### config.mk
export PLATFORM = ihp-sg13g2
export DESIGN_NAME = seven_segment_scanner
export DESIGN_NICKNAME = d
export VERILOG_FILES = /design/src/rtl/seg7_pkg.sv /design/src/rtl/hex_to_7seg.sv /design/src/rtl/seven_segment_scanner.sv
export SDC_FILE = /design/constraint.sdc
export NUM_CORES = 1
export LEC_CHECK = 0
export BUFFER_PORTS_ARGS = -buffer_cell sg13g2_buf_1
export CAP_MARGIN = 20
export CORE_MARGIN = 24
export CORE_UTILIZATION = 35
export CTS_CLUSTER_SIZE = 8
export DETAILED_ROUTE_END_ITERATION = 10
export PLACE_DENSITY_LB_ADDON = 0.12
export SYNTH_ARGS = -nofsm -noshare
export SYNTH_HDL_FRONTEND = slang
export SYNTH_HIERARCHICAL = 1
export SYNTH_SLANG_ARGS = --single-unit
### constraint.sdc
create_clock -name clk -period 5.15 [get_ports clk]
set_input_delay 0.515 -clock clk [delete_from_list [all_inputs] [get_ports clk]]
set_output_delay 0.515 -clock clk [all_outputs]
set_load 0.02 [all_outputs]
### src/rtl/seg7_pkg.sv
// Shared definitions for the seven-segment display blocks: segment patterns,
// scanner FSM states and a width helper.
package seg7_pkg;

  // Segment patterns {g,f,e,d,c,b,a}, active-low (0 = segment lit).
  localparam logic [6:0] SEG_0   = 7'b1000000;
  localparam logic [6:0] SEG_1   = 7'b1111001;
  localparam logic [6:0] SEG_2   = 7'b0100100;
  localparam logic [6:0] SEG_3   = 7'b0110000;
  localparam logic [6:0] SEG_4   = 7'b0011001;
  localparam logic [6:0] SEG_5   = 7'b0010010;
  localparam logic [6:0] SEG_6   = 7'b0000010;
  localparam logic [6:0] SEG_7   = 7'b1111000;
  localparam logic [6:0] SEG_8   = 7'b0000000;
  localparam logic [6:0] SEG_9   = 7'b0010000;
  localparam logic [6:0] SEG_A   = 7'b0001000;
  localparam logic [6:0] SEG_B   = 7'b0000011;
  localparam logic [6:0] SEG_C   = 7'b1000110;
  localparam logic [6:0] SEG_D   = 7'b0100001;
  localparam logic [6:0] SEG_E   = 7'b0000110;
  localparam logic [6:0] SEG_F   = 7'b0001110;
  localparam logic [6:0] SEG_OFF = 7'b1111111;

  // Scanner FSM: BLANK keeps every anode off, DRIVE lights the current digit.
  typedef enum logic {
    ST_BLANK = 1'b0,
    ST_DRIVE = 1'b1
  } state_t;

  // Bits needed to count 0..value-1; never less than one bit.
  function automatic int clog2(input int value);
    int bits;
    bits = 0;
    while ((1 << bits) < value) begin
      bits = bits + 1;
    end
    if (bits < 1) begin
      bits = 1;
    end
    return bits;
  endfunction

endpackage

### src/rtl/hex_to_7seg.sv
// Combinational hex-digit decoder: 4-bit value to active-low {g..a} pattern.
module hex_to_7seg
  import seg7_pkg::*;
(
  input  logic [3:0] value,
  output logic [6:0] pattern
);

  // Straight lookup of the sixteen glyphs.
  always_comb begin
    pattern = SEG_OFF;
    case (value)
      4'h0: pattern = SEG_0;
      4'h1: pattern = SEG_1;
      4'h2: pattern = SEG_2;
      4'h3: pattern = SEG_3;
      4'h4: pattern = SEG_4;
      4'h5: pattern = SEG_5;
      4'h6: pattern = SEG_6;
      4'h7: pattern = SEG_7;
      4'h8: pattern = SEG_8;
      4'h9: pattern = SEG_9;
      4'hA: pattern = SEG_A;
      4'hB: pattern = SEG_B;
      4'hC: pattern = SEG_C;
      4'hD: pattern = SEG_D;
      4'hE: pattern = SEG_E;
      4'hF: pattern = SEG_F;
      default: pattern = SEG_OFF;
    endcase
  end

endmodule

### src/rtl/seven_segment_scanner.sv
// Time-multiplexed N-digit hex display driver for a shared segment bus.
// Each digit owns a slot of REFRESH_DIV clocks; the first BLANK_CYCLES of a
// slot keep all anodes off so the previous digit cannot ghost into the next.
// Inputs are captured once per frame (at the start of digit 0's slot) so a
// value changing mid-scan never shows a torn mixture of old and new digits.
module seven_segment_scanner
  import seg7_pkg::*;
#(
  parameter int N_DIGITS     = 4,
  parameter int REFRESH_DIV  = 200000,
  parameter int BLANK_CYCLES = 2000,
  parameter int ACTIVE_LOW   = 1
) (
  input  logic                  clk,
  input  logic                  rst,
  input  logic [4*N_DIGITS-1:0] digits,
  input  logic [N_DIGITS-1:0]   dp_in,
  input  logic [N_DIGITS-1:0]   digit_en,
  input  logic                  lz_suppress,
  output logic [6:0]            s_sgmt,
  output logic                  dp,
  output logic [N_DIGITS-1:0]   an
);

  localparam int PW = clog2(REFRESH_DIV);
  localparam int IW = clog2(N_DIGITS);

  localparam logic [PW-1:0] PRESC_LAST = PW'(REFRESH_DIV - 1);
  localparam logic [PW-1:0] BLANK_LAST = PW'((BLANK_CYCLES > 0) ? BLANK_CYCLES - 1 : 0);
  localparam logic [IW-1:0] IDX_LAST   = IW'(N_DIGITS - 1);
  localparam bit            HAS_BLANK  = (BLANK_CYCLES > 0);
  // Output polarity: 1 means a 0 on the pin turns the segment/anode on.
  localparam bit            POL        = (ACTIVE_LOW != 0);

  // Scan position and FSM.
  logic [PW-1:0] presc;
  logic [IW-1:0] idx;
  state_t        state;
  state_t        state_next;
  logic          slot_end;
  logic          frame_start;

  // Per-frame snapshot of the user inputs.
  logic [4*N_DIGITS-1:0] snap_digits;
  logic [N_DIGITS-1:0]   snap_dp;
  logic [N_DIGITS-1:0]   snap_en;
  logic                  snap_lz;

  // Snapshot as seen this cycle: on the capture cycle the incoming values are
  // used directly so digit 0 is correct even when there is no blanking window.
  logic [4*N_DIGITS-1:0] eff_digits;
  logic [N_DIGITS-1:0]   eff_dp;
  logic [N_DIGITS-1:0]   eff_en;
  logic                  eff_lz;

  logic [N_DIGITS-1:0]   suppress;
  logic                  zero_run;
  logic [3:0]            cur_value;
  logic [6:0]            cur_pattern;
  logic                  lit;

  // Next output values, already in active-low form before polarity is applied.
  logic [N_DIGITS-1:0]   an_lo;
  logic [6:0]            seg_lo;
  logic                  dp_lo;

  assign slot_end    = (presc == PRESC_LAST);
  assign frame_start = (presc == '0) && (idx == '0);

  // Prescaler: one count per clock, wrapping at the end of every slot.
  always_ff @(posedge clk or posedge rst) begin
    if (rst) begin
      presc <= '0;
    end else if (slot_end) begin
      presc <= '0;
    end else begin
      presc <= presc + 1'b1;
    end
  end

  // Digit index: advances once per slot, wrapping after the leftmost digit.
  always_ff @(posedge clk or posedge rst) begin
    if (rst) begin
      idx <= '0;
    end else if (slot_end) begin
      if (idx == IDX_LAST) begin
        idx <= '0;
      end else begin
        idx <= idx + 1'b1;
      end
    end
  end

  // Input snapshot: captured only at the start of a frame.
  always_ff @(posedge clk or posedge rst) begin
    if (rst) begin
      snap_digits <= '0;
      snap_dp     <= '0;
      snap_en     <= '0;
      snap_lz     <= 1'b0;
    end else if (frame_start) begin
      snap_digits <= digits;
      snap_dp     <= dp_in;
      snap_en     <= digit_en;
      snap_lz     <= lz_suppress;
    end
  end

  // FSM state register.
  always_ff @(posedge clk or posedge rst) begin
    if (rst) begin
      state <= ST_BLANK;
    end else begin
      state <= state_next;
    end
  end

  // FSM next state: blank for the first BLANK_CYCLES of a slot, then drive.
  always_comb begin
    state_next = state;
    case (state)
      ST_BLANK: begin
        if (!HAS_BLANK || (presc == BLANK_LAST)) begin
          state_next = ST_DRIVE;
        end
      end
      ST_DRIVE: begin
        if (HAS_BLANK && slot_end) begin
          state_next = ST_BLANK;
        end
      end
      default: state_next = ST_BLANK;
    endcase
  end

  // Effective snapshot with same-cycle bypass on the capture cycle.
  always_comb begin
    eff_digits = snap_digits;
    eff_dp     = snap_dp;
    eff_en     = snap_en;
    eff_lz     = snap_lz;
    if (frame_start) begin
      eff_digits = digits;
      eff_dp     = dp_in;
      eff_en     = digit_en;
      eff_lz     = lz_suppress;
    end
  end

  // Leading-zero suppression: walk down from the leftmost digit while every
  // digit seen so far is zero. Enables play no part; digit 0 always shows.
  always_comb begin
    suppress = '0;
    zero_run = 1'b1;
    for (int k = N_DIGITS - 1; k >= 1; k--) begin
      zero_run    = zero_run && (eff_digits[4*k +: 4] == 4'h0);
      suppress[k] = eff_lz && zero_run;
    end
  end

  hex_to_7seg u_decode (
    .value   (cur_value),
    .pattern (cur_pattern)
  );

  // Select the current digit and build the next pin values.
  always_comb begin
    cur_value   = eff_digits[{idx, 2'b00} +: 4];
    lit         = (state == ST_DRIVE) && eff_en[idx] && !suppress[idx];
    an_lo       = '1;
    seg_lo      = SEG_OFF;
    dp_lo       = 1'b1;
    if (lit) begin
      an_lo[idx] = 1'b0;
      seg_lo     = cur_pattern;
      dp_lo      = !eff_dp[idx];
    end
  end

  // Output registers with board polarity applied; reset forces everything off.
  always_ff @(posedge clk or posedge rst) begin
    if (rst) begin
      an     <= {N_DIGITS{POL}};
      s_sgmt <= {7{POL}};
      dp     <= POL;
    end else begin
      an     <= POL ? an_lo  : ~an_lo;
      s_sgmt <= POL ? seg_lo : ~seg_lo;
      dp     <= POL ? dp_lo  : ~dp_lo;
    end
  end

endmodule

### ihp-sg13g2_excerpts/config.mk
# Excerpt of ihp-sg13g2/config.mk
# A value set with ?= is a default, which the design's own settings replace.
export DONT_USE_CELLS += \
sg13g2_lgcp_1 \
sg13g2_sighold \
sg13g2_slgcp_1 \
sg13g2_dfrbp_2
export IO_PLACER_V ?= Metal2
export IO_PLACER_H ?= Metal3
export CORE_MARGIN ?= 17.5
export PLACE_DENSITY ?= 0.65
export MIN_ROUTING_LAYER    ?= Metal2
export MAX_ROUTING_LAYER    ?= Metal5
### ihp-sg13g2_excerpts/tech.lef
# Excerpt of ihp-sg13g2/lef/sg13g2_tech.lef
LAYER Metal2
  TYPE ROUTING ;
  DIRECTION VERTICAL ;
  PITCH 0.48 ;
  WIDTH 0.20 ;
END Metal2
LAYER Metal3
  TYPE ROUTING ;
  DIRECTION HORIZONTAL ;
  PITCH 0.42 ;
  WIDTH 0.20 ;
END Metal3
LAYER Metal4
  TYPE ROUTING ;
  DIRECTION VERTICAL ;
  PITCH 0.48 ;
  WIDTH 0.20 ;
END Metal4
LAYER Metal5
  TYPE ROUTING ;
  DIRECTION HORIZONTAL ;
  PITCH 0.42 ;
  WIDTH 0.20 ;
END Metal5
# Excerpt of ihp-sg13g2/lef/sg13g2_stdcell.lef
SITE CoreSite
  CLASS CORE ;
  SIZE 0.48 BY 3.78 ;
END CoreSite
### ihp-sg13g2_excerpts/setRC.tcl
# Excerpt of ihp-sg13g2/setRC.tcl
# Resistance in kohm and capacitance in pF, per um of wire. Final timing uses extracted values instead.
set_layer_rc -layer Metal2 -resistance 2.53519E-03 -capacitance 1.69121E-04
set_layer_rc -layer Metal3 -resistance 1.54329E-03 -capacitance 1.82832E-04
set_layer_rc -layer Metal4 -resistance 6.31424E-04 -capacitance 1.66454E-04
set_layer_rc -layer Metal5 -resistance 6.84051E-04 -capacitance 8.57431E-05
set_wire_rc -signal -resistance 2.07259E-03 -capacitance 1.73072E-04
set_wire_rc -clock -resistance 2.48603E-03 -capacitance 1.44812E-04
### ihp-sg13g2_excerpts/cells.lib
/* Parts of the Liberty data used for synthesis and timing (excerpt, values as in the source).
   Cells: for some kinds of gate, the type with the most instances after synthesis (run 1). It also
   covers part of the worst setup path after layout (run 1). Some of that path's arcs have their
   delay table, with only the index points near the path's slews and loads. Of an arc's conditions,
   only those that set its delay on the path are kept. Everything else is left out. */
/* ihp-sg13g2/lib/sg13g2_stdcell_typ_1p20V_25C.lib */
library (sg13g2_stdcell_typ_1p20V_25C) {
  delay_model : table_lookup;
  capacitive_load_unit (1,pf);
  leakage_power_unit : "1pW";
  time_unit : "1ns";
  voltage_unit : "1V";
  nom_temperature : 25;
  nom_voltage : 1.2;
  operating_conditions (sg13g2_stdcell_typ_1p20V_25C) {
    process : 1;
    temperature : 25;
    voltage : 1.2;
  }
  lu_table_template (TIMING_DELAY_7x7ds1) {
    variable_1 : input_net_transition;
    variable_2 : total_output_net_capacitance;
  }
  cell (sg13g2_a22oi_1) {
    area : 10.8486;
    pin (Y) {
      direction : "output";
      function : "!((A1*A2)+(B1*B2))";
      max_capacitance : 0.3;
      timing () {
        related_pin : "A1";
        timing_sense : negative_unate;
        timing_type : combinational;
        when : "(A2 * B1)";
        cell_rise (TIMING_DELAY_7x7ds1) {
          index_1 ("0.0186, 0.0966");
          index_2 ("0.001, 0.0234");
          values ( \
            "0.0540753, 0.18555", \
            "0.082028, 0.218856" \
          );
        }
      }
    }
    pin (A1) {
      direction : "input";
      capacitance : 0.00310361;
    }
    pin (A2) {
      direction : "input";
      capacitance : 0.00309569;
    }
    pin (B1) {
      direction : "input";
      capacitance : 0.00303787;
    }
    pin (B2) {
      direction : "input";
      capacitance : 0.00301539;
    }
  }
  cell (sg13g2_buf_1) {
    area : 7.2576;
    pin (X) {
      direction : "output";
      function : "A";
      max_capacitance : 0.3;
      timing () {
        related_pin : "A";
        timing_sense : positive_unate;
        timing_type : combinational;
        cell_fall (TIMING_DELAY_7x7ds1) {
          index_1 ("0.0186, 0.0966");
          index_2 ("0.001, 0.0234, 0.039, 0.0648");
          values ( \
            "0.0526983, 0.107891, 0.142774, 0.200168", \
            "0.0854813, 0.142136, 0.177085, 0.234525" \
          );
        }
      }
    }
    pin (A) {
      direction : "input";
      capacitance : 0.00226339;
    }
  }
  cell (sg13g2_dfrbpq_1) {
    area : 48.9888;
    cell_leakage_power : 510.516;
    pin (Q) {
      direction : "output";
      function : "IQ";
      max_capacitance : 0.3;
      timing () {
        related_pin : "CLK";
        timing_sense : non_unate;
        timing_type : rising_edge;
        cell_fall (TIMING_DELAY_7x7ds1) {
          index_1 ("0.0186, 0.0966");
          index_2 ("0.0234, 0.039, 0.0648");
          values ( \
            "0.209118, 0.243731, 0.300859", \
            "0.246853, 0.281603, 0.338701" \
          );
        }
      }
    }
    pin (CLK) {
      direction : "input";
      capacitance : 0.00276968;
    }
    pin (D) {
      direction : "input";
      capacitance : 0.00141962;
    }
    pin (RESET_B) {
      direction : "input";
      capacitance : 0.00508666;
    }
    ff (IQ,IQN) {
      clear : "RESET_B'";
      clocked_on : "CLK";
      next_state : "D";
    }
  }
  cell (sg13g2_inv_1) {
    area : 5.4432;
    cell_leakage_power : 63.0032;
    pin (Y) {
      direction : "output";
      function : "!(A)";
      max_capacitance : 0.3;
    }
    pin (A) {
      direction : "input";
      capacitance : 0.00286745;
    }
  }
  cell (sg13g2_mux4_1) {
    area : 38.1024;
    pin (X) {
      direction : "output";
      function : "(A0*(!S0*!S1))+(A1*(S0*!S1))+(A2*(!S0*S1))+(A3*(S0*S1))";
      max_capacitance : 0.3;
      timing () {
        related_pin : "A3";
        timing_sense : positive_unate;
        timing_type : combinational;
        cell_fall (TIMING_DELAY_7x7ds1) {
          index_1 ("0.0186, 0.0966");
          index_2 ("0.001, 0.0234");
          values ( \
            "0.171646, 0.252591", \
            "0.202228, 0.283032" \
          );
        }
      }
    }
    pin (A0) {
      direction : "input";
      capacitance : 0.0027824;
    }
    pin (A1) {
      direction : "input";
      capacitance : 0.00275974;
    }
    pin (A2) {
      direction : "input";
      capacitance : 0.00278105;
    }
    pin (A3) {
      direction : "input";
      capacitance : 0.00284281;
    }
    pin (S0) {
      direction : "input";
      capacitance : 0.00824878;
    }
    pin (S1) {
      direction : "input";
      capacitance : 0.00501805;
    }
  }
  cell (sg13g2_nand4_1) {
    area : 10.8864;
    pin (Y) {
      direction : "output";
      function : "!(A*B*C*D)";
      max_capacitance : 0.3;
      timing () {
        related_pin : "A";
        timing_sense : negative_unate;
        timing_type : combinational;
        cell_fall (TIMING_DELAY_7x7ds1) {
          index_1 ("0.174, 0.3294");
          index_2 ("0.001, 0.0234, 0.039, 0.0648");
          values ( \
            "0.101703, 0.302745, 0.426483, 0.629321", \
            "0.128065, 0.362824, 0.492718, 0.69756" \
          );
        }
      }
    }
    pin (A) {
      direction : "input";
      capacitance : 0.00287103;
    }
    pin (B) {
      direction : "input";
      capacitance : 0.00301034;
    }
    pin (C) {
      direction : "input";
      capacitance : 0.00302907;
    }
    pin (D) {
      direction : "input";
      capacitance : 0.00299934;
    }
  }
  cell (sg13g2_nor2_1) {
    area : 7.2576;
    cell_leakage_power : 82.9235;
    pin (Y) {
      direction : "output";
      function : "!(A+B)";
      max_capacitance : 0.3;
    }
    pin (A) {
      direction : "input";
      capacitance : 0.00304068;
    }
    pin (B) {
      direction : "input";
      capacitance : 0.00291906;
    }
  }
  cell (sg13g2_nor2_2) {
    area : 10.8864;
    pin (Y) {
      direction : "output";
      function : "!(A+B)";
      max_capacitance : 0.3;
      timing () {
        related_pin : "B";
        timing_sense : negative_unate;
        timing_type : combinational;
        cell_rise (TIMING_DELAY_7x7ds1) {
          index_1 ("0.174, 0.3294");
          index_2 ("0.0234, 0.039, 0.0648");
          values ( \
            "0.161613, 0.212425, 0.289809", \
            "0.204997, 0.266687, 0.354271" \
          );
        }
      }
    }
    pin (A) {
      direction : "input";
      capacitance : 0.00580332;
    }
    pin (B) {
      direction : "input";
      capacitance : 0.00560432;
    }
  }
}
* Yosys cells after proc, flatten, opt, wreduce, memory -nomap -nowiden
Memories as Yosys holds them, arrays and structs flattened.
Index checks and enable logic that the tools add are counted.
** Cells by class
- Equal/unequal tests :: 3
- $lt $le $gt $ge :: 2
- $add $sub $neg :: 2
- Bitwise operators :: 2
- Reductions and logical operators :: 16
- Mux-type cells :: 20
- Shift operators :: 1
** Operators with widths (count)
- $add 18x1->18 const B :: 1
- $eq 18x11->1 const B :: 1
- $eq 18x18->1 const B :: 1
- $logic_not 18->1 :: 1
- $mux 18 :: 1
- $mux 16 :: 1
- $shiftx 16x5->4 :: 1
- $logic_not 4->1 :: 3
- $mux 4 :: 3
- $logic_and 1x1->1 :: 9
- $mux 1 :: 8
- $mux 7 :: 1
- $bmux 1 s2 :: 3
- $not 4->4 :: 1
- $lt 2x3->1 const B :: 1
- $add 2x1->2 const B :: 1
- $demux 1 s2 :: 1
- $eq 2x2->1 const B :: 1
- $ge 2x1->1 const B :: 1
- $logic_not 1->1 :: 2
- $logic_not 2->1 :: 1
- $mux 2 :: 1
- $pmux 1 s2 :: 1
- $not 1->1 :: 1
** Word-level totals
- Word-level logic and storage cells :: 57
- ROM bits :: 112
- Register bits after elaboration :: 58
- Memories kept :: 1
- Output and inout bits :: 12
- Input bits :: 27
** Memory list
- (no name shown) :: words 16, bits a word 7, rd ports 1, clocked after memory_dff 0, wr ports 0, line hex_to_7seg.sv:12 : case (value)

* Logic depth before layout (Yosys ltp)
Gate-level depths: netlist (run 1).
- Depth after elaboration :: 12
- Gate-level depth with buffers :: 11
- Gate-level depth less buffers :: 9

* By module
Netlist (run 1), hierarchy kept.
** Modules (own cells, without submodules)
- seven_segment_scanner :: area each 4820.8 µm², cells an instance 216, instances 1, sequential area each 2841.4 µm²
- hex_to_7seg :: area each 313.7 µm², cells an instance 34, instances 1, sequential area each 0.0 µm²

* Worst setup path after synthesis (run 1)
No wires, ideal clock.
- Path type :: reg2reg
- Start :: reg idx[1]
- End :: reg s_sgmt[3]
- Stages on the path, launching flop included :: 12
- Arrival time :: 1.886 ns
- Setup time :: 0.122 ns
- Required time :: 5.028 ns
- Path buffers :: 2
- Period minus slack after synthesis :: 2.007 ns
- Slack :: 3.143 ns
- Path through :: dfrbpq_1 > buf_16 > nor4_2 > nand4_1 > nor2_2 > buf_8 > mux2_2 > mux4_1 > nor2b_2 > a22oi_1 > nand3_1 > nor2_1
** Between the ends
- Elaborated cells between the ends (all ways) :: 23
- Classes of those cells :: 1 x shift; 8 x mux; 13 x reduce/logical; 1 x memory
** RTL lines
- from (decl) :: line seven_segment_scanner.sv:37 : logic [IW-1:0] idx;
- from (signal assigned) :: line seven_segment_scanner.sv:89 : idx <= idx + 1'b1;
- $logic_not 2->1 :: line seven_segment_scanner.sv:68 : assign frame_start = (presc == '0) && (idx == '0);
- $logic_and 1x1->1 :: line seven_segment_scanner.sv:68
- $mux 16 :: line seven_segment_scanner.sv:142 : if (frame_start) begin
- via eff_digits[2] :: line seven_segment_scanner.sv:51 : logic [4*N_DIGITS-1:0] eff_digits;
- $shiftx 16x5->4 :: line seven_segment_scanner.sv:168 : cur_value = eff_digits[{idx, 2'b00} +: 4];
- via cur_value[2] :: line seven_segment_scanner.sv:58 : logic [3:0] cur_value;
- $mem_v2 16x7
- via cur_pattern[3] :: line seven_segment_scanner.sv:59 : logic [6:0] cur_pattern;
- $mux 7 :: line seven_segment_scanner.sv:173 : if (lit) begin
- to (signal assigned) :: line seven_segment_scanner.sv:184 : s_sgmt <= {7{POL}};
- to (signal assigned) :: line seven_segment_scanner.sv:188 : s_sgmt <= POL ? seg_lo : ~seg_lo;
- to (decl) :: line seven_segment_scanner.sv:20 : output logic [6:0] s_sgmt,
The timed path passes the listed nets, and every way through them passes these cells. The select of a mux whose other input is x is not followed.
A chain may end at the register's enable or synchronous reset.

* Worst setup path after layout (run 1)
- Start :: reg presc[14]
- End :: reg s_sgmt[3]
** Between the ends
- Elaborated cells between the ends (all ways) :: 23
- Classes of those cells :: 1 x shift; 8 x mux; 13 x reduce/logical; 1 x memory
** RTL lines
- from (decl) :: line seven_segment_scanner.sv:36 : logic [PW-1:0] presc;
- from (signal assigned) :: line seven_segment_scanner.sv:77 : presc <= presc + 1'b1;
- $logic_not 18->1 :: line seven_segment_scanner.sv:68
- $logic_and 1x1->1 :: line seven_segment_scanner.sv:68
- $mux 16 :: line seven_segment_scanner.sv:142
- via eff_digits[1] :: line seven_segment_scanner.sv:51
- $shiftx 16x5->4 :: line seven_segment_scanner.sv:168
- via cur_value[1] :: line seven_segment_scanner.sv:58
- $mem_v2 16x7
- via cur_pattern[3] :: line seven_segment_scanner.sv:59
- $mux 7 :: line seven_segment_scanner.sv:173
The timed path passes the listed nets, and every way through them passes these cells. The select of a mux whose other input is x is not followed.

* Cells and area after synthesis (run 1), for the excerpt's cell types
** Cells by type
- dfrbpq_1 :: count 58, area of all instances 2841.4 µm²
- inv_1 :: count 22, area of all instances 119.8 µm²
- nor2_1 :: count 21, area of all instances 152.4 µm²
- nand4_1 :: count 7, area of all instances 76.2 µm²
- mux4_1 :: count 5, area of all instances 190.5 µm²
- a22oi_1 :: count 5, area of all instances 54.2 µm²
- buf_1 :: count 2, area of all instances 14.5 µm²
- nor2_2 :: count 1, area of all instances 10.9 µm²
- other types (26) :: count 129, area of all instances 1674.7 µm²
- all cells :: count 250, area of all instances 5134.6 µm²

* Worst setup path after layout (run 1), arc by arc
Loads are pin plus wire capacitance. Wire resistance can move a delay away from a plain table lookup.
** Launch
- Path type :: reg2reg
- Clock arrival at the launching flip-flop :: 0.3276 ns
** Arcs
- dfrbpq_1 :: pins CLK->Q, edges rise->fall, wire delay to the input 0.0000 ns, input slew 0.0299 ns, output load 0.0235 pF, cell delay 0.2147 ns
- nor4_2 :: pins A->Y, edges fall->rise, wire delay to the input 0.0001 ns, input slew 0.0779 ns, output load 0.0176 pF, cell delay 0.2304 ns
- nand4_1 :: pins A->Y, edges rise->fall, wire delay to the input 0.0003 ns, input slew 0.2027 ns, output load 0.0254 pF, cell delay 0.3296 ns
- nor2_2 :: pins B->Y, edges fall->rise, wire delay to the input 0.0003 ns, input slew 0.3118 ns, output load 0.0483 pF, cell delay 0.2914 ns
- buf_1 :: pins A->X, edges rise->rise, wire delay to the input 0.0005 ns, input slew 0.2514 ns, output load 0.0524 pF, cell delay 0.2672 ns
- mux2_2 :: pins S->X, edges rise->fall, wire delay to the input 0.0003 ns, input slew 0.2185 ns, output load 0.0069 pF, cell delay 0.2335 ns
- mux4_1 :: pins A3->X, edges fall->fall, wire delay to the input 0.0001 ns, input slew 0.0418 ns, output load 0.0101 pF, cell delay 0.2135 ns
- buf_1 :: pins A->X, edges fall->fall, wire delay to the input 0.0001 ns, input slew 0.0613 ns, output load 0.0346 pF, cell delay 0.1514 ns
- nor2b_1 :: pins B_N->Y, edges fall->fall, wire delay to the input 0.0004 ns, input slew 0.1125 ns, output load 0.0129 pF, cell delay 0.1260 ns
- a22oi_1 :: pins A1->Y, edges fall->rise, wire delay to the input 0.0001 ns, input slew 0.0696 ns, output load 0.0047 pF, cell delay 0.0944 ns
- nand3_1 :: pins C->Y, edges rise->fall, wire delay to the input 0.0000 ns, input slew 0.0835 ns, output load 0.0033 pF, cell delay 0.0931 ns
- nor2_1 :: pins A->Y, edges fall->rise, wire delay to the input 0.0000 ns, input slew 0.0584 ns, output load 0.0018 pF, cell delay 0.0589 ns
** At the end point
- Arrival time :: 2.6339 ns
- Required time :: 5.3550 ns
- Slack :: 2.7211 ns

==> results of run 1 <==
==> worst max-delay path: stages (launching register included) <==
cell and delay [ns]:
dfrbpq_1 0.21, nor4_2 0.23, nand4_1 0.33, nor2_2 0.29, buf_1 0.27, mux2_2 0.23
mux4_1 0.21, buf_1 0.15, nor2b_1 0.13, a22oi_1 0.09, nand3_1 0.09, nor2_1 0.06
==> cell families (layout without fill, tap and decap cells) <==
group	Yosys count	after routing
mux	31	31
compound gates	21	21
simple gates	94	94
flops	58	58
xor+xnor	18	18
buf+inv	28	101
==> layer usage <==
metal   global-route usage  share of wire
Metal5                   0              0
Metal4                   0         0.0055
Metal3             0.07899           0.50
Metal2             0.09893           0.49
==> Yosys cell counts (all sizes together) (6+ instances only) <==
cell type,number,area [um2]
dfrbpq,58,2841
mux2,26,493.5
inv,22,119.8
nor2,22,163.3
nand2,16,119.8
xnor2,15,217.7
nor4,11,141.5
o21ai,11,99.79
nand3,10,90.72
nand4,7,76.20
buf,6,116.1
nor3,6,61.69
==> per-stage QoR <==
| stage | instance area (um2) | hold WS, ns |
|---|---|---|
| 2_1_floorplan | 5135 | 0.2701 |
| 3_3_place_gp | 5425 | 0.2931 |
| 3_5_place_dp | 5425 | 0.2924 |
| 4_1_cts | 5850 | 0.3010 |
| 5_1_grt | 5850 | 0.3128 |
| 6_report | 5850 | 0.2947 |
==> layout make-up <==
cell class	count	area, um2	area share
clock buffer	17	391.9	0.06700
clock inverter	6	32.66	0.005583
inverter	22	119.8	0.02047
multi-input combinational	164	2058	0.3517
sequential	58	2841	0.4857
timing repair buffer	56	406.4	0.06948
==> report_power, final <==
part           total (mW)  switching (mW)  internal [mW]
combinational      0.0336          0.0182         0.0154
clock               0.367           0.130          0.237
sequential          0.612         0.00270          0.609
total                1.01           0.151          0.861
==> worst max-delay path by stage <==
stage	slack, ns	end	cells past startpoint
floorplan	3.14	s_sgmt[3]	11
global placement	2.81	s_sgmt[3]	11
detailed placement	2.75	s_sgmt[3]	11
CTS	2.73	s_sgmt[3]	11
global route	2.55	s_sgmt[3]	11
finish	2.72	s_sgmt[3]	11
==> state kept, by name (all words and copies together) (netlist names) <==
register     cells
dp               1
snap_dp          4
snap_en          4
s_sgmt           7
presc           18
an               4
snap_lz          1
snap_digits     16
state            1
idx              2
==> out/results.txt, run 1 <==
Status: finished with violations
Failing checks: max-fanout violations
Leading cell type in the layout, fill and taps excluded: dfrbpq_1
Slew margin rel.: 0.8392
Final Max Slew Viols: 0
Min-delay worst type: reg -> reg
Maximum Capacitance Violations: 0
Final Hold Fails: 0
Worst-path clk slew: 0.03 ns
Cts bufs inserted: 17
Tot Pwr: 1.013 mW
Fillers: 859
Final #Nets: 346
Global-route usage over all layers: 0.04403
Clock Skews: 0.002715 ns
Main combinational cell family by area after synthesis: simple AND/OR/NAND/NOR gates
Endpoints failing setup: 0
Fin cells: 323
Hold Path End: presc[9]
Die ar.: 0.02860 mm2
Tapcell Cnt: 0
WL final: 8727 um
Initial Util: 0.3623
Setup tns final: 0 ns
Avg Cell Area, Syn: 20.54 um2
Worst-case vdd ir drop: 0.001719 V
R2R depth: 11
Synth-to-Final Area Change: 13.92%
# Post-CTS Setup Buffers: 0
CTS tree: done
Crit path from: presc[14]
CP arrival: 2.63 ns
Simple-gate share of the synthesized area: 0.1760
Dpl hpwl: 6848 um
Max H-tree Level: 4
Max-fanout violation count: 1
Routed len/inst: 27.02 um
CTS resizes: 0
Highest clock rate: 411.7 MHz
Wl on Metal2: 4303 um
Synth Register Bits: 58
Top FF cell, synth: dfrbpq_1
Vias/cell: 6.232
Crit start category: register
Post-synthesis cell type count: 34
WS Path Type: reg -> reg
Req. time, crit path: 5.36 ns
Mapped Cells: 250
Crit. End Element: register
Die X: 169.1 um
WHS Path Cells: 1
Routed Antenna Nets: 0
Hold Buf Count CTS: 0
Initial antenna violation count: 0
DRT iter0 DRCs: 83
Clk sinks: 58
Largest net degree at the start of global routing: 17
RSZ-0062 raised after global routing: false
Root Driver: buf_4
Min-delay src: presc[9]
Metal4 routed WL: 48 um
Final core utilization: 0.4127
XOR/XNOR Fraction of Synth Area: 0.05089
Cell row count: 31
Placer Congestion: 0.4945
DRC viols: 0
Most frequent cells in the layout: dfrbpq_1 (58), buf_1 (56), inv_1 (28)
Worst-Margin Slew: 0.4031 ns
DR vias: 2,013
Maximum clock insertion buffer count: 2
First-pass GRT wire length: 13,670 um
Core Footprint: 0.01417 mm2
I/O Pins: 39
First-pass DRT Iterations: 4
FF-to-FF Start: presc[14]
Vias in the first global route: 2,135
Post-Syn Area: 0.005135 mm2
Final period utilization: 0.4716
CP max FO: 8
Min Tclk post-route: 2.429 ns
Grt ovf: 0
Multiplexer share of the synthesized area: 0.1332
Setup slack on the worst flop-to-flop path: 2.72 ns
N_diodes: 0
Power per cell area: 173.1 mW/mm2
Clock Latency Late Sink: 0.33 ns
Ys Warns: 4
Port buffer count: 38
Metal3 WL: 4375 um
Die height: 169.1 um
Pleak: 551.2 nW
Compound-gate portion of the synthesized area: 0.04060
Syn nets: 277
Post-synthesis sequential area ratio: 0.5534
Setup WS post-layout: 2.721 ns
Share of post-route cells with drive strength above 1: 0.1176
Pre-CTS worst setup slack: 2.748 ns
Placed Cells: 300
R2r endpoint: s_sgmt[3]
Power figures use the tool's default switching activity.
==> run 2: changes to the inputs <==
==> constraint.sdc (replaced) <==
create_clock -name clk -period 2.5 [get_ports clk]
set_input_delay 0.25 -clock clk [delete_from_list [all_inputs] [get_ports clk]]
set_output_delay 0.25 -clock clk [all_outputs]
set_load 0.02 [all_outputs]
==> out/results.txt, run 2 (same netlist as run 1, synthesis figures left out) <==
Leading cell type in the layout, fill and taps excluded: buf_1
Worst-Margin Slew: 0.4083 ns (+0.005135 ns)
Endpoints failing setup: 0 (unchanged)
WS Path Type: reg -> reg
DR vias: 1,996 (-0.84%)
Fin cells: 326 (+0.93%)
Setup slack on the worst flop-to-flop path: 0.41 ns (-2.32 ns)
Highest clock rate: 477.3 MHz (+16%)
Root Driver: buf_4
Final Max Slew Viols: 0 (unchanged)
Most frequent cells in the layout: buf_1 (59), dfrbpq_1 (58), inv_1 (28)
Clock Skews: 0.005149 ns (+0.002434 ns)
Wl on Metal2: 4506 um (+4.7%)
Setup tns final: 0 ns (unchanged)
RSZ-0062 raised after global routing: false
Routed len/inst: 27.09 um (+0.25%)
Synth-to-Final Area Change: 14.35%
Final period utilization: 0.8380 (+0.3664)
First-pass DRT Iterations: 4 (unchanged)
Die ar.: 0.02860 mm2 (unchanged)
Dpl hpwl: 6895 um (+0.69%)
Setup WS post-layout: 0.4051 ns (-2.316 ns)
Metal4 routed WL: 144 um (+200%)
Core Footprint: 0.01417 mm2 (unchanged)
Power per cell area: 356.2 mW/mm2 (+110%)
Status: finished with violations
Largest net degree at the start of global routing: 17 (unchanged)
Req. time, crit path: 2.71 ns (-2.65 ns)
I/O Pins: 39 (unchanged)
Grt ovf: 0 (unchanged)
Tot Pwr: 2.091 mW (+110%)
Reg with most FFs: presc
Worst-path clk slew: 0.03 ns (about the same)
Largest register FFs: 18 (unchanged)
DRC viols: 0 (unchanged)
Max-fanout violation count: 1 (unchanged)
Maximum clock insertion buffer count: 2 (unchanged)
Min-delay worst type: in -> reg
N_diodes: 0 (unchanged)
Cts bufs inserted: 17 (unchanged)
Worst-case vdd ir drop: 0.004833 V (+180%)
Initial antenna violation count: 0 (unchanged)
Max H-tree Level: 4 (unchanged)
Min Tclk post-route: 2.095 ns (-0.3339 ns)
Initial Util: 0.3623 (unchanged)
DRT iter0 DRCs: 94 (+13%)
Port buffer count: 38 (unchanged)
Die X: 169.1 um (unchanged)
CTS tree: done
# Post-CTS Setup Buffers: 0 (unchanged)
Maximum Capacitance Violations: 0 (unchanged)
Clk sinks: 58 (unchanged)
WL final: 8830 um (+1.2%)
CTS resizes: 0 (unchanged)
Metal3 WL: 4179 um (-4.5%)
Slew margin rel.: 0.8372 (-0.002049)
Vias/cell: 6.123 (-1.8%)
Top flop regs: presc: 18 flops, snap_digits: 16 flops, s_sgmt: 7 flops
Share of post-route cells with drive strength above 1: 0.1166 (-0.001083)
Failing checks: max-fanout violations
Final #Nets: 349 (+0.87%)
Tapcell Cnt: 0 (unchanged)
Placed Cells: 303 (+1.0%)
Vias in the first global route: 2,150 (+0.70%)
Crit. End Element: register
Cell row count: 31 (unchanged)
Global-route usage over all layers: 0.04544 (+0.001412)
Clock Latency Late Sink: 0.33 ns (about the same)
Hold Buf Count CTS: 0 (unchanged)
CP arrival: 2.30 ns (-0.33 ns)
Crit start category: register
Die height: 169.1 um (unchanged)
Routed Antenna Nets: 0 (unchanged)
Placer Congestion: 0.4883 (-1.3%)
First-pass GRT wire length: 14,230 um (+4.1%)
Final Hold Fails: 0 (unchanged)
CP max FO: 8 (unchanged)
Pre-CTS worst setup slack: 0.4053 ns (-2.343 ns)
Pleak: 545.6 nW (-1.0%)
==> run 2: changes by cell type in the layout (fill, tap and decap cells not counted), sizes merged <==
| cell | before | now |
|---|---|---|
| buf | 73 | 76 |
==> run 2: report_power, final <==
part           internal (mW)  switching [mW]  total [mW]
clock network          0.488           0.274       0.762
logic                 0.0319          0.0369      0.0689
registers               1.25         0.00547        1.26
total                   1.77           0.316        2.09
==> run 2: stage by stage <==
stage | utilization | hold slack, ns | cell area [um2]
6_report | 0.4142 | 0.1056 | 5871
5_1_grt | 0.4142 | 0.07798 | 5871
4_1_cts | 0.4142 | 0.09195 | 5871
3_5_place_dp | 0.3843 | 0.2888 | 5447
3_3_place_gp | 0.3843 | 0.2887 | 5447
2_1_floorplan | - | 0.2701 | 5135
==> run 2: final timing paths <==
path	startpoint	to	cells after the start
max in group asynchronous	rst	s_sgmt[0]	5
min reg2reg	presc[9]	presc[9]	1
min	dp_in[3]	snap_dp[3]	2
max reg2reg	presc[0]	s_sgmt[3]	11
min in group asynchronous	rst	snap_en[3]	2
max	presc[0]	s_sgmt[3]	11
==> run 2: final cells by class <==
type | count | area [um2]
Timing Repair Buffer | 59 | 428.2
Clock buffer | 17 | 391.9
Sequential cell | 58 | 2841
Clock inverter | 6 | 32.66
Fill cell | 878 | 8303
Multi-Input combinational cell | 164 | 2058
Inverter | 22 | 119.8
==> run 2: layer usage <==
metal | GRT usage | share of wire
Metal2 | 0.1090 | 0.51
Metal3 | 0.07618 | 0.47
Metal5 | 0 | 0
Metal4 | 0 | 0.016
==> run 2: worst max-delay path: stages, from the launching register on <==
cell and delay (ns):
dfrbpq_1 0.22, nor4_1 0.24, nand4_1 0.23, nor2_2 0.10, buf_1 0.22, mux2_2 0.23
mux4_1 0.27, buf_1 0.12, nor2b_1 0.10, a22oi_1 0.09, nand3_1 0.09, nor2_1 0.06
